File: config.mk
export PLATFORM = ihp-sg13g2
export DESIGN_NAME = bloque_generador_flat
export DESIGN_NICKNAME = d
export VERILOG_FILES = /design/src/rtl/bloque_generador_pkg.sv /design/src/rtl/bloque_generador_if.sv /design/src/rtl/bloque_generador_nonce_contador.sv /design/src/rtl/bloque_generador.sv /design/src/flat_wrapper.sv
export SDC_FILE = /design/constraint.sdc
export NUM_CORES = 1
export LEC_CHECK = 0
export BUFFER_PORTS_ARGS = -buffer_cell sg13g2_buf_2
export CAP_MARGIN = 20
export CORE_MARGIN = 20
export CORE_UTILIZATION = 53
export CTS_CLUSTER_SIZE = 6
export DETAILED_ROUTE_END_ITERATION = 12
export PLACE_DENSITY = 0.9
export SLEW_MARGIN = 20
export SYNTH_ARGS = -nofsm -noshare
export SYNTH_HDL_FRONTEND = slang
export SYNTH_HIERARCHICAL = 1
export SYNTH_SLANG_ARGS = --single-unit
File: constraint.sdc
create_clock -name clk -period 4.35 [get_ports clk]
set_input_delay 0.435 -clock clk [delete_from_list [all_inputs] [get_ports clk]]
set_output_delay 0.435 -clock clk [all_outputs]
set_load 0.05 [all_outputs]
File: src/rtl/bloque_generador_pkg.sv
// Shared types and default sizing for the block generator.
// The optional statistics counter is enabled with BLOQUE_GEN_STATS_EN.
package bloque_gen_pkg;

  typedef enum logic [1:0] {
    ST_IDLE = 2'd0,
    ST_LOAD = 2'd1,
    ST_RUN  = 2'd2,
    ST_DONE = 2'd3
  } state_t;

  localparam int          DEF_HDR_W   = 96;
  localparam int          DEF_NONCE_W = 32;
  localparam int unsigned DEF_STRIDE  = 1;

endpackage

File: src/rtl/bloque_generador_if.sv
// Output block stream of the generator.
// Handshake: a block transfers on a rising edge where out_valid and out_ready are both 1;
// while out_valid=1 and out_ready=0 the master holds bloque_out and out_last stable.
interface bloque_generador_if
  import bloque_gen_pkg::*;
#(
  parameter int HDR_W   = DEF_HDR_W,
  parameter int NONCE_W = DEF_NONCE_W
);
  logic                     out_valid;
  logic                     out_ready;
  logic                     out_last;
  logic [HDR_W+NONCE_W-1:0] bloque_out;

  modport master (output out_valid, output bloque_out, output out_last, input out_ready);
  modport slave  (input out_valid, input bloque_out, input out_last, output out_ready);
endinterface

File: src/rtl/bloque_generador_nonce_contador.sv
// Nonce register with stride increment and end-of-sweep detection.
module nonce_contador #(
  parameter int          NONCE_W = 32,
  parameter int unsigned STRIDE  = 1
) (
  input  logic               clk,
  input  logic               reset,
  input  logic               i_load,
  input  logic [NONCE_W-1:0] i_nonce_start,
  input  logic [NONCE_W-1:0] i_nonce_end,
  input  logic               i_advance,
  output logic [NONCE_W-1:0] o_nonce,
  output logic               o_last
);

  localparam logic [NONCE_W:0] STRIDE_X = (NONCE_W+1)'(STRIDE);

  logic [NONCE_W-1:0] r_nonce;
  logic [NONCE_W-1:0] r_end;
  logic [NONCE_W:0]   w_diff;

  always_ff @(posedge clk or posedge reset) begin
    if (reset) begin
      r_nonce <= '0;
      r_end   <= '0;
    end else if (i_load) begin
      r_nonce <= i_nonce_start;
      r_end   <= i_nonce_end;
    end else if (i_advance) begin
      r_nonce <= r_nonce + STRIDE_X[NONCE_W-1:0];
    end
  end

  // A borrow out of the extended subtraction means the nonce is already past the end
  // (empty range), which also has to be treated as the final block.
  assign w_diff  = {1'b0, r_end} - {1'b0, r_nonce};
  assign o_last  = w_diff[NONCE_W] | (w_diff < STRIDE_X);
  assign o_nonce = r_nonce;

endmodule

File: src/rtl/bloque_generador.sv
// Emits {header, nonce} blocks over a nonce sweep, with abort and backpressure.
// Optional handshake counter output blocks_sent when BLOQUE_GEN_STATS_EN is defined.
module bloque_generador
  import bloque_gen_pkg::*;
#(
  parameter int          HDR_W   = DEF_HDR_W,
  parameter int          NONCE_W = DEF_NONCE_W,
  parameter int unsigned STRIDE  = DEF_STRIDE
) (
  input  logic               clk,
  input  logic               reset,
  input  logic               start,
  input  logic [HDR_W-1:0]   header,
  input  logic [NONCE_W-1:0] nonce_start,
  input  logic [NONCE_W-1:0] nonce_end,
  input  logic               stop,
  bloque_generador_if.master out_if,
  output logic               busy,
  output logic               done,
  output state_t             dbg_state
`ifdef BLOQUE_GEN_STATS_EN
  ,
  output logic [31:0]        blocks_sent
`endif
);

  state_t             r_state;
  state_t             w_state_nxt;
  logic [HDR_W-1:0]   r_header;
  logic               w_accept;
  logic               w_valid;
  logic               w_hs;
  logic               w_last;
  logic               w_advance;
  logic [NONCE_W-1:0] w_nonce;

  assign w_accept  = (r_state == ST_IDLE) && start;
  assign w_valid   = (r_state == ST_RUN);
  assign w_hs      = w_valid && out_if.out_ready;
  assign w_advance = w_hs && !w_last;

  nonce_contador #(
    .NONCE_W (NONCE_W),
    .STRIDE  (STRIDE)
  ) u_nonce_contador (
    .clk           (clk),
    .reset         (reset),
    .i_load        (w_accept),
    .i_nonce_start (nonce_start),
    .i_nonce_end   (nonce_end),
    .i_advance     (w_advance),
    .o_nonce       (w_nonce),
    .o_last        (w_last)
  );

  always_ff @(posedge clk or posedge reset) begin
    if (reset) begin
      r_state  <= ST_IDLE;
      r_header <= '0;
    end else begin
      r_state <= w_state_nxt;
      if (w_accept) r_header <= header;
    end
  end

  // stop only matters in RUN; a handshake in the same cycle still delivers its block
  always_comb begin
    w_state_nxt = r_state;
    case (r_state)
      ST_IDLE: if (start) w_state_nxt = ST_LOAD;
      ST_LOAD: w_state_nxt = ST_RUN;
      ST_RUN:  if ((w_hs && w_last) || stop) w_state_nxt = ST_DONE;
      ST_DONE: w_state_nxt = ST_IDLE;
      default: w_state_nxt = ST_IDLE;
    endcase
  end

  assign out_if.out_valid  = w_valid;
  assign out_if.out_last   = w_valid && w_last;
  assign out_if.bloque_out = {r_header, w_nonce};
  assign busy              = (r_state == ST_LOAD) || (r_state == ST_RUN);
  assign done              = (r_state == ST_DONE);
  assign dbg_state         = r_state;

`ifdef BLOQUE_GEN_STATS_EN
  logic [31:0] r_blocks_sent;

  always_ff @(posedge clk or posedge reset) begin
    if (reset) begin
      r_blocks_sent <= '0;
    end else if (w_accept) begin
      r_blocks_sent <= '0;
    end else if (w_hs && (r_blocks_sent != 32'hFFFF_FFFF)) begin
      r_blocks_sent <= r_blocks_sent + 32'd1;
    end
  end

  assign blocks_sent = r_blocks_sent;
`endif

endmodule

File: src/flat_wrapper.sv
// flat-port wrapper written by rule: the top's interface ports become plain ports
module bloque_generador_flat import bloque_gen_pkg::*;
#(
  parameter int          HDR_W   = DEF_HDR_W,
  parameter int          NONCE_W = DEF_NONCE_W,
  parameter int unsigned STRIDE  = DEF_STRIDE
)
  (clk, reset, start, header, nonce_start, nonce_end, stop, busy, done, dbg_state, out_if_out_valid, out_if_bloque_out, out_if_out_last, out_if_out_ready);
  bloque_generador_if #(.HDR_W(HDR_W), .NONCE_W(NONCE_W)) out_if_i ();
  input  logic clk;
  input  logic reset;
  input  logic start;
  input  logic [HDR_W-1:0] header;
  input  logic [NONCE_W-1:0] nonce_start;
  input  logic [NONCE_W-1:0] nonce_end;
  input  logic stop;
  output logic busy;
  output logic done;
  output state_t dbg_state;
  output wire logic [$bits(out_if_i.out_valid)-1:0] out_if_out_valid;
  output wire logic [$bits(out_if_i.bloque_out)-1:0] out_if_bloque_out;
  output wire logic [$bits(out_if_i.out_last)-1:0] out_if_out_last;
  input wire logic [$bits(out_if_i.out_ready)-1:0] out_if_out_ready;
  assign out_if_out_valid = out_if_i.out_valid;
  assign out_if_bloque_out = out_if_i.bloque_out;
  assign out_if_out_last = out_if_i.out_last;
  assign out_if_i.out_ready = out_if_out_ready;
  bloque_generador #(.HDR_W(HDR_W), .NONCE_W(NONCE_W), .STRIDE(STRIDE)) u_core (.clk(clk), .reset(reset), .start(start), .header(header), .nonce_start(nonce_start), .nonce_end(nonce_end), .stop(stop), .out_if(out_if_i), .busy(busy), .done(done), .dbg_state(dbg_state));
endmodule
==> metrics, run 1 <==
critical path peak fanout 8; Initial Util between 50% and 60%; first-pass GRT wire length 55400 um; Yosys warnings 5; final setup fails 0; IO Count 299; RD Place Congestion 0.611; total power draw 8.81 mW; post-CTS setup buffers 0; Rows 44; DR WL/cell roughly 31 um; antenna cells 0; dominant synthesized flop cell dfrbpq_1; antenna viol nets, final 0; status complete, but fails checks; Worst-Margin Slew 267 ps; area grow syn2layout 25.3%; Worst path max stage delay between 200 and 300 ps; Pwr Density between 400 and 500 mW/mm2; max-fanout violation count 1; Hold Path Class in -> reg; clock share of power around 18%; HPWL Detailed just over 30000 um; total number of vias approximately 7.5k; Switching Fraction between 30% and 40%; critical path launch point type register; post-layout util between 60% and 70%; CP top delay family simple AND/OR/NAND/NOR gates; combinational fraction of design power ~43%; initial DRC count between 300 and 400; Root Driver buf_8; largest net degree at the start of global routing 17; Placed Area 0.0182 mm2; Placeable Area 0.0287 mm2; Final WS setup slightly above 300 ps; internal power approximately 5.6 mW; die width between 200 and 250 um; Worst Path Required between 4000 and 5000 ps; Max Root-Sink Buffers 3; Layout Nets around 1.4k; DRC 0; via/cell ratio between 6 and 7; drt first pass iters 4; failing checks max-fanout violations; Tot GR Track Use ~11%; Mapped Avg Cell Area 18.9 um2; Max-slew headroom between 80% and 90%; CP max stage cell dfrbpq_1; worst vdd ir between 6000 and 7000 uV; Syn Inst Count roughly 830; CTS tree built; design area between 0.015 and 0.02 mm2; # H-tree levels 5; worst skew pair latency between 300 and 400 ps; post-synthesis register bit count between 150 and 200; dpl ws around 200 ps; CP bufs+invs 3; Hold Violations, Final 0; Cell Area, Synth around 0.016 mm2; Net Sw Power 3.24 mW; Die Y-Extent 213 um; post-CTS sizing 0; sequential fraction of design power between 30% and 40%; LEAKAGE approximately 710 nW; fin cells 1207; most used cell along the critical path nand4_1; r2r worst-path depth 26; CP arrival roughly 4300 ps; TritonCTS buffer count about 50; fin crit share between 90 and 100%; Hold Path Depth 3; Fmax achieved approximately 0.25 GHz; CP Depth 26; Seq/Total Area, Yosys between 50% and 60%; vias in the first global route 7638; Crit Path Category reg -> reg; clk sinks around 160; port buffer count around 300; gr ovfl total 0; Well Taps 0; Post-Syn Nets 998; post-synth cell types 38; Layout Skew approximately 6.4 ps; fraction of layout cells with a size suffix above 1 a little under a third; TNS Setup 0 ps; CTS clk-pin slew, worst paths roughly 30 ps; max-cap violation count 0; Critical Path End Type register; fin crit period 4050 ps; die outline area 0.0452 mm2; final WL about 38000 um; initial antenna violation count 0; hold slack around 230 ps; Final Max Slew Viols 0; hold buffer count at CTS 0; placed cells roughly 1.1k
==> logic make-up after synthesis <==
group / count (synthesis) / share of synthesized area (%)
compound gates: 120 / 7.38
mux: 123 / 14.2
xor+xnor: 55 / 5.06
flops: 162 / 50.3
simple gates: 293 / 16.9
buf+inv: 80 / 6.12
==> synth_stat cells, types with 4 or more instances <==
master / n / share of area, %
buf_8: 15 / 2.2
dfrbpq_1: 162 / 50
a22oi_1: 6 / 0.41
and3_1: 7 / 0.56
o21ai_1: 66 / 3.8
nand2b_1: 45 / 2.6
xnor2_1: 34 / 3.1
and2_1: 9 / 0.52
nand3_1: 22 / 1.3
xor2_1: 21 / 1.9
buf_16: 4 / 1.2
nand3b_1: 5 / 0.40
or2_1: 5 / 0.29
nand4_1: 20 / 1.4
buf_2: 9 / 0.52
a21o_1: 6 / 0.48
inv_1: 24 / 0.83
nor2b_1: 35 / 2.0
mux2_1: 116 / 13
mux2_2: 7 / 0.89
nor2_1: 26 / 1.2
buf_1: 25 / 1.2
nor4_1: 8 / 0.55
a221oi_1: 8 / 0.74
nor3_1: 14 / 0.81
a21oi_1: 34 / 2.0
nand2_1: 79 / 3.6
==> power groups by stage <==
| stage | logic (mW) | registers (mW) | clock network [mW] |
|---|---|---|---|
| 5_1_grt | 3.98 | 3.53 | 1.67 |
| 3_3_place_gp | 3.62 | 3.43 | 0 |
| 6_report | 3.75 | 3.46 | 1.59 |
| 4_1_cts | 3.70 | 3.46 | 1.60 |
| 2_1_floorplan | 1.98 | 4.28 | 0 |
| 3_5_place_dp | 3.68 | 3.46 | 0 |
==> worst paths after layout <==
path	startpoint	endpoint	slack (ps)
setup / recovery	u_core/u_nonce_contador/o_nonce[5]$_DFFE_PP0P_	u_core/u_nonce_contador/o_nonce[31]$_DFFE_PP0P_	300
hold / removal	nonce_start[4]	u_core/u_nonce_contador/o_nonce[4]$_DFFE_PP0P_	230
setup reg to reg	u_core/u_nonce_contador/o_nonce[5]$_DFFE_PP0P_	u_core/u_nonce_contador/o_nonce[31]$_DFFE_PP0P_	300
hold reg to reg	u_core/r_header[60]$_DFFE_PP0P_	u_core/r_header[60]$_DFFE_PP0P_	310
max in group asynchronous	reset	u_core/r_header[3]$_DFFE_PP0P_	2970
min in group asynchronous	reset	u_core/u_nonce_contador/r_end[0]$_DFFE_PP0P_	430
==> worst min-delay path, stage by stage <==
cell and delay [ps]:
buf_2 60, nand2_1 40, o21ai_1 40
==> metal layers <==
layer	routed length (um)	global-route usage, %	share of wire (%)	up-vias
Metal1	-	-	-	3753
Metal2	21300	28.8	56	3529
Metal3	15600	15.9	41	217
Metal4	1060	0.0888	2.8	4
Metal5	15	0	0.040	-
==> cell type report <==
cell class / instances / area, um2
multi-input cells: 591 / 6870
repair buffers: 377 / 3290
clock buffers: 49 / 1500
inverters: 26 / 152
fillers: 1289 / 8900
clock inverters: 2 / 10.9
flip-flops and latches: 162 / 7940
==> flip-flops by register name, summed over array words and instances (netlist names) <==
signal / flops
u_core/r_header: 96
u_core/dbg_state: 2
u_core/u_nonce_contador/r_end: 32
u_core/u_nonce_contador/o_nonce: 32
==> cell usage in the layout (no fill, tap or decap), drive strengths merged <==
master,n
o21ai,66
and3,7
mux2,123
nor3,17
xnor2,34
a221oi,8
and2,9
inv,28
buf,426
or4,2
nor4,10
nand3b,5
a21oi,34
nor2b,37
nor2,28
nand4,20
a21o,6
nand2,80
xor2,21
or3,3
or2,5
nand2b,45
a22oi,6
nand3,22
and4,3
dfrbpq,162
Power figures use the tool's default switching activity.
==> run 2, diff against run 1 <==
- CORE_UTILIZATION: 53 -> 57
- PLACE_DENSITY: 0.9 -> 0.95
- clock period: 4.35 -> 4.69 ns (I/O delays scaled with it)
==> metrics, run 2 (synthesis gave the netlist of run 1 again) <==
status complete, but fails checks (unchanged); failing checks max-fanout violations (unchanged); Worst-Margin Slew 289 ps (was 267 ps); clk sinks 162 (unchanged); hold slack 263 ps (was 231 ps); combinational fraction of design power 42.4% (was 42.6%); Fmax achieved 0.233 GHz (was 0.247 GHz); antenna cells 0 (unchanged); Worst path max stage delay 290 ps (was 260 ps); worst skew pair latency 370 ps (about the same); placed cells 1139 (was 1145); CP Depth 24 (was 26); LEAKAGE 635 nW (was 715 nW); Root Driver buf_8 (unchanged); capturing point of the worst reg2reg path u_core/u_nonce_contador/o_nonce[31]$_DFFE_PP0P_ (unchanged); Net Sw Power 3.03 mW (was 3.24 mW); Die Y-Extent 206 um (was 213 um); fin crit share 91.5% (was 93.0%); dpl ws 135 ps (was 196 ps); # H-tree levels 5 (unchanged); commonest non-fill, non-tap cell in the layout buf_2 (unchanged); area grow syn2layout 24.7% (was 25.3%); TritonCTS buffer count 49 (unchanged); internal power 5.14 mW (was 5.56 mW); gr ovfl total 0 (unchanged); Pwr Density 416 mW/mm2 (was 446 mW/mm2); Layout Skew 7.77 ps (was 6.37 ps); Layout Nets 1358 (was 1372); Hold Violations, Final 0 (unchanged); antenna viol nets, final 0 (unchanged); reg-to-reg critical path startpoint u_core/u_nonce_contador/o_nonce[14]$_DFFE_PP0P_ (was u_core/u_nonce_contador/o_nonce[5]$_DFFE_PP0P_); fin cells 1193 (was 1207); first-pass GRT wire length 57800 um (was 55400 um); post-layout util 72.8% (was 68.9%); port buffer count 298 (unchanged); IO Count 299 (unchanged); Reg with most FFs u_core/r_header (unchanged); Critical Path End Type register (unchanged); HPWL Detailed 31900 um (was 30200 um); sequential fraction of design power 39.6% (was 39.3%); worst vdd ir 28600 uV (was 6110 uV); vias in the first global route 7697 (was 7638); Crit Path Category reg -> reg (unchanged); initial DRC count 456 (was 398); most used cell along the critical path nand4_1 (unchanged); DRC 0 (unchanged); Initial Util 58.4% (was 55.0%); total number of vias 7751 (was 7503); Final Max Slew Viols 0 (unchanged); most frequent cells in the layout 299 x buf_2, 162 x dfrbpq_1, 116 x mux2_1 (was 300 x buf_2, 162 x dfrbpq_1, 116 x mux2_1); critical path peak fanout 7 (was 8); CP top delay family simple AND/OR/NAND/NOR gates (unchanged); hold buffer count at CTS 0 (unchanged); Max Root-Sink Buffers 3 (unchanged); critical path launch point type register (unchanged); max reg flops 96 (unchanged); DR WL/cell 33.4 um (was 31.4 um); fin crit period 4290 ps (was 4050 ps); Worst Path Required 4940 ps (was 4590 ps); CP max stage cell xnor2_1 (was dfrbpq_1); Well Taps 0 (unchanged); RD Place Congestion 0.595 (was 0.611); max-cap violation count 0 (unchanged); Hold Path Class in -> reg (unchanged); r2r worst-path depth 24 (was 26); Critical Path End u_core/u_nonce_contador/o_nonce[31]$_DFFE_PP0P_ (unchanged); CP bufs+invs 1 (was 3); reg2reg setup slack 400 ps (was 300 ps); final setup fails 0 (unchanged); CTS tree built (unchanged); Max-slew headroom 88.5% (was 89.3%); die outline area 0.0426 mm2 (was 0.0452 mm2); clock share of power 18.1% (was 18.0%); fillers 1091 (was 1289); Rows 43 (was 44); final WL 39900 um (was 38000 um); Tot GR Track Use 12.2% (was 10.8%); crit path launch u_core/u_nonce_contador/o_nonce[14]$_DFFE_PP0P_ (was u_core/u_nonce_contador/o_nonce[5]$_DFFE_PP0P_); CTS clk-pin slew, worst paths 30 ps (about the same); max-fanout violation count 1 (unchanged); via/cell ratio 6.50 (was 6.22); die width 206 um (was 213 um); crit path cell chain xnor2_1, nand2_2, nor2_1, nand4_1, nand3_1, nand4_1, a221oi_1, or3_1, a21oi_1, a21oi_1, o21ai_1, nor4_2, nand4_1, buf_2, nor4_2, nand3_1, nor3_2, nand4_1, nor3_2, and4_2, nand3_1, nor2_2, xnor2_1, o21ai_1; Final WS setup 397 ps (was 303 ps); drt first pass iters 5 (was 4); initial antenna violation count 0 (unchanged); Placeable Area 0.0270 mm2 (was 0.0287 mm2); Switching Fraction 37.1% (was 36.8%); largest net degree at the start of global routing 17 (unchanged); fraction of layout cells with a size suffix above 1 30.9% (was 30.7%); CP arrival 4540 ps (was 4290 ps)
## run 2: cell count changes in the layout (fill, tap and decap cells not counted), sizes merged
cell / delta
buf: -14
## run 2: worst min-delay path by stage
stage                                                       to                                           from  depth (start not counted)
4_1_cts        u_core/u_nonce_contador/o_nonce[10]$_DFFE_PP0P_                                nonce_start[10]                          3
3_5_place_dp                    u_core/r_header[6]$_DFFE_PP0P_                 u_core/r_header[6]$_DFFE_PP0P_                          1
6_report       u_core/u_nonce_contador/o_nonce[12]$_DFFE_PP0P_                                nonce_start[12]                          3
3_3_place_gp                   u_core/r_header[34]$_DFFE_PP0P_                u_core/r_header[34]$_DFFE_PP0P_                          1
2_1_floorplan    u_core/u_nonce_contador/r_end[15]$_DFFE_PP0P_  u_core/u_nonce_contador/r_end[15]$_DFFE_PP0P_                          2
5_1_grt        u_core/u_nonce_contador/o_nonce[28]$_DFFE_PP0P_                                nonce_start[28]                          3
## run 2: area by class of cell
class | count | area, um2 | share of cell area [%]
clock inverters | 2 | 10.9 | 0.0554
inverters | 26 | 152 | 0.775
clock buffers | 49 | 1500 | 7.65
multi-input cells | 591 | 6880 | 35.0
repair buffers | 363 | 3180 | 16.2
flip-flops and latches | 162 | 7940 | 40.4
## run 2: timing repair
item,CTS,global route
hold endpoints to repair,0,0
setup endpoints to repair,0,14
setup buffers,0,3
gates resized for setup,0,1
## run 2: metal layers
| metal | GRT usage [%] | share of wire (%) | routed length, um | vias to the layer above |
|---|---|---|---|---|
| Metal3 | 17.5 | 40 | 16100 | 335 |
| Metal2 | 32.4 | 54 | 21700 | 3693 |
| Metal5 | 0 | 0 | 0 | - |
| Metal1 | - | - | - | 3723 |
| Metal4 | 0.549 | 5.2 | 2070 | 0 |
## run 2: tightest hold or removal path: cells and delay by family
kind | cells | cell delay (ps)
simple gates | 1 | 30
compound gates | 1 | 40
buf+inv | 1 | 60
## run 2: power groups by stage
stage          clock network, mW  registers [mW]  logic (mW)
3_5_place_dp                   0            3.23        3.41
2_1_floorplan                  0            3.97        1.84
5_1_grt                     1.54            3.30        3.67
6_report                    1.48            3.23        3.46
4_1_cts                     1.48            3.23        3.44
3_3_place_gp                   0            3.19        3.33
## run 2: stage by stage
| step | TNS [ps] | cell area, um2 | total power [mW] |
|---|---|---|---|
| after floorplan | 0 | 15800 | 5.81 |
| after global placement | 0 | 18100 | 6.52 |
| after detailed placement | 0 | 18100 | 6.64 |
| after CTS | 0 | 19600 | 8.15 |
| after global routing | -32.3 | 19700 | 8.51 |
| final | 0 | 19700 | 8.18 |
==> run 3, diff against run 2 <==
- CORE_MARGIN: 20 -> 22
==> metrics, run 3 (synthesis gave the netlist of run 1 again) <==
antenna cells 0 (unchanged); internal power 5.14 mW (about the same); Max-slew headroom 88.2% (was 88.5%); post-CTS setup buffers 0 (unchanged); Metal3 WL 16000 um (was 16100 um); CP max stage cell nor4_2 (was xnor2_1); CTS tree built (unchanged); Worst path max stage delay 280 ps (was 290 ps); Rows 43 (unchanged); DRC 0 (unchanged); multi-input logic area 0.00688 mm2 (unchanged); crit path cell chain nor2b_1, a221oi_1, o21ai_1, nand3_1, nand3_1, nand4_1, a221oi_1, or3_1, nand2b_1, a21oi_1, o21ai_1, nor4_2, nand4_1, nor4_2, nand3_1, nor3_2, nand4_1, nor3_2, and4_2, nand3_1, xnor2_1, o21ai_1 (was xnor2_1, nand2_2, nor2_1, nand4_1, nand3_1, nand4_1, a221oi_1, or3_1, a21oi_1, a21oi_1, o21ai_1, nor4_2, nand4_1, buf_2, nor4_2, nand3_1, nor3_2, nand4_1, nor3_2, and4_2, nand3_1, nor2_2, xnor2_1, o21ai_1); final WL 41200 um (was 39900 um); fraction of layout cells with a size suffix above 1 30.8% (was 30.9%); drt first pass iters 7 (was 5); Reg with most FFs u_core/r_header (unchanged); Max Root-Sink Buffers 3 (unchanged); via/cell ratio 6.45 (was 6.50); first-pass GRT wire length 59900 um (was 57800 um); Worst Path Required 4920 ps (was 4940 ps); Switching Fraction 37.3% (was 37.1%); Initial Util 58.4% (unchanged); combinational fraction of design power 42.4% (about the same); CP arrival 4570 ps (was 4540 ps); HPWL Detailed 31800 um (was 31900 um); fillers 1094 (was 1091); failing checks max-fanout violations (unchanged); max-cap violation count 0 (unchanged); Layout Nets 1358 (unchanged); DRT Metal2 WL 23600 um (was 21700 um); worst skew pair latency 370 ps (about the same); most used cell along the critical path nand3_1 (was nand4_1); total number of vias 7699 (was 7751); TNS Setup 0 ps (unchanged); Metal4 WL post-DR 1670 um (was 2070 um); initial DRC count 439 (was 456); Final Max Slew Viols 0 (unchanged); Layout Skew 10.1 ps (was 7.77 ps); Well Taps 0 (unchanged); max reg flops 96 (unchanged); critical path launch point type register (unchanged); sequential cell area 0.00794 mm2 (unchanged); area grow syn2layout 24.7% (about the same); placed cells 1142 (was 1139); # H-tree levels 5 (unchanged); gr ovfl total 0 (unchanged); Tot GR Track Use 12.1% (was 12.2%); Net Sw Power 3.06 mW (was 3.03 mW); largest net degree at the start of global routing 17 (unchanged); fin crit period 4340 ps (was 4290 ps); Die Y-Extent 210 um (was 206 um); CTS clk-pin slew, worst paths 30 ps (about the same); top routing layer used Metal5 (was Metal4); LEAKAGE 632 nW (was 635 nW); initial antenna violation count 0 (unchanged); fin cells 1193 (unchanged); TritonCTS buffer count 49 (unchanged); clock share of power 18.1% (about the same); port buffer count 298 (unchanged); final setup fails 0 (unchanged); vias in the first global route 7630 (was 7697); Critical Path End Type register (unchanged); hold slack 265 ps (was 263 ps); commonest non-fill, non-tap cell in the layout buf_2 (unchanged); RD Place Congestion 0.606 (was 0.595); antenna viol nets, final 0 (unchanged); sequential fraction of design power 39.5% (was 39.6%); die width 210 um (was 206 um); RSZ-0062 raised after global routing no; max-fanout violation count 1 (unchanged); Root Driver buf_8 (unchanged); fin crit share 92.5% (was 91.5%); Worst-Margin Slew 296 ps (was 289 ps); IO Count 299 (unchanged); clk sinks 162 (unchanged); Hold Violations, Final 0 (unchanged); worst vdd ir 6230 uV (was 28600 uV); Hold Path Class in -> reg (unchanged); critical path peak fanout 8 (was 7); die outline area 0.0442 mm2 (was 0.0426 mm2); Placeable Area 0.0270 mm2 (unchanged); Pwr Density 417 mW/mm2 (was 416 mW/mm2); Fmax achieved 0.230 GHz (was 0.233 GHz); Crit Path Category reg -> reg (unchanged); status complete, but fails checks (unchanged); DR WL/cell 34.6 um (was 33.4 um); most frequent cells in the layout 298 x buf_2, 162 x dfrbpq_1, 116 x mux2_1 (was 299 x buf_2, 162 x dfrbpq_1, 116 x mux2_1)
## run 3: power by group through the flow
stage	Combinational [mW]	Clock, mW	Sequential, mW
finish	3.48	1.48	3.24
global route	3.67	1.55	3.30
CTS	3.45	1.48	3.24
detailed placement	3.40	0	3.23
global placement	3.33	0	3.19
floorplan	1.84	0	3.97
## run 3: final timing paths
check | slack, ps | to | start | cells past startpoint
worst max register to register | 350 | u_core/u_nonce_contador/o_nonce[30]$_DFFE_PP0P_ | u_core/u_nonce_contador/o_nonce[5]$_DFFE_PP0P_ | 22
max in group asynchronous | 3200 | u_core/r_header[86]$_DFFE_PP0P_ | reset | 6
worst min register to register | 310 | u_core/r_header[0]$_DFFE_PP0P_ | u_core/r_header[0]$_DFFE_PP0P_ | 1
worst min-delay path | 260 | u_core/u_nonce_contador/o_nonce[12]$_DFFE_PP0P_ | nonce_start[12] | 3
worst max-delay path | 350 | u_core/u_nonce_contador/o_nonce[30]$_DFFE_PP0P_ | u_core/u_nonce_contador/o_nonce[5]$_DFFE_PP0P_ | 22
min in group asynchronous | 430 | u_core/u_nonce_contador/r_end[1]$_DFFE_PP0P_ | reset | 2
## run 3: per-stage QoR
step | utilization [%] | power, mW | setup slack, ps | instance area [um2]
final | 72.8 | 8.20 | 351 | 19700
after global routing | 72.8 | 8.52 | 7.16 | 19700
after CTS | 72.8 | 8.17 | 214 | 19600
after detailed placement | 67.2 | 6.63 | 274 | 18100
after global placement | 67.2 | 6.52 | 443 | 18100
after floorplan | - | 5.81 | 886 | 15800
## run 3: worst max-delay path, delay by kind of cell (launching register included)
family | cells | cell delay [ps]
AOI/OAI and AO/OA | 6 | 950
xor gates and xnor gates | 1 | 140
DFF | 1 | 260
and+or+nand+nor | 15 | 2840
## run 3: final cells by class
| type | count | area share [%] |
|---|---|---|
| Sequential cell | 162 | 40.4 |
| Timing Repair Buffer | 363 | 16.2 |
| Clock inverter | 2 | 0.0554 |
| Inverter | 26 | 0.775 |
| Multi-Input combinational cell | 591 | 35.0 |
| Clock buffer | 49 | 7.65 |
## run 3: timing repair
action / 4_1_cts / 5_1_grt
gates resized for setup: 0 / 1
setup endpoints to repair: 0 / 10
hold buffers: 0 / 0
## run 3: per-layer routing
layer | GRT usage [%] | up-vias
Metal2 | 33.3 | 3679
Metal1 | - | 3720
Metal4 | 0.450 | 2
Metal3 | 16.6 | 298
Metal5 | 0 | -
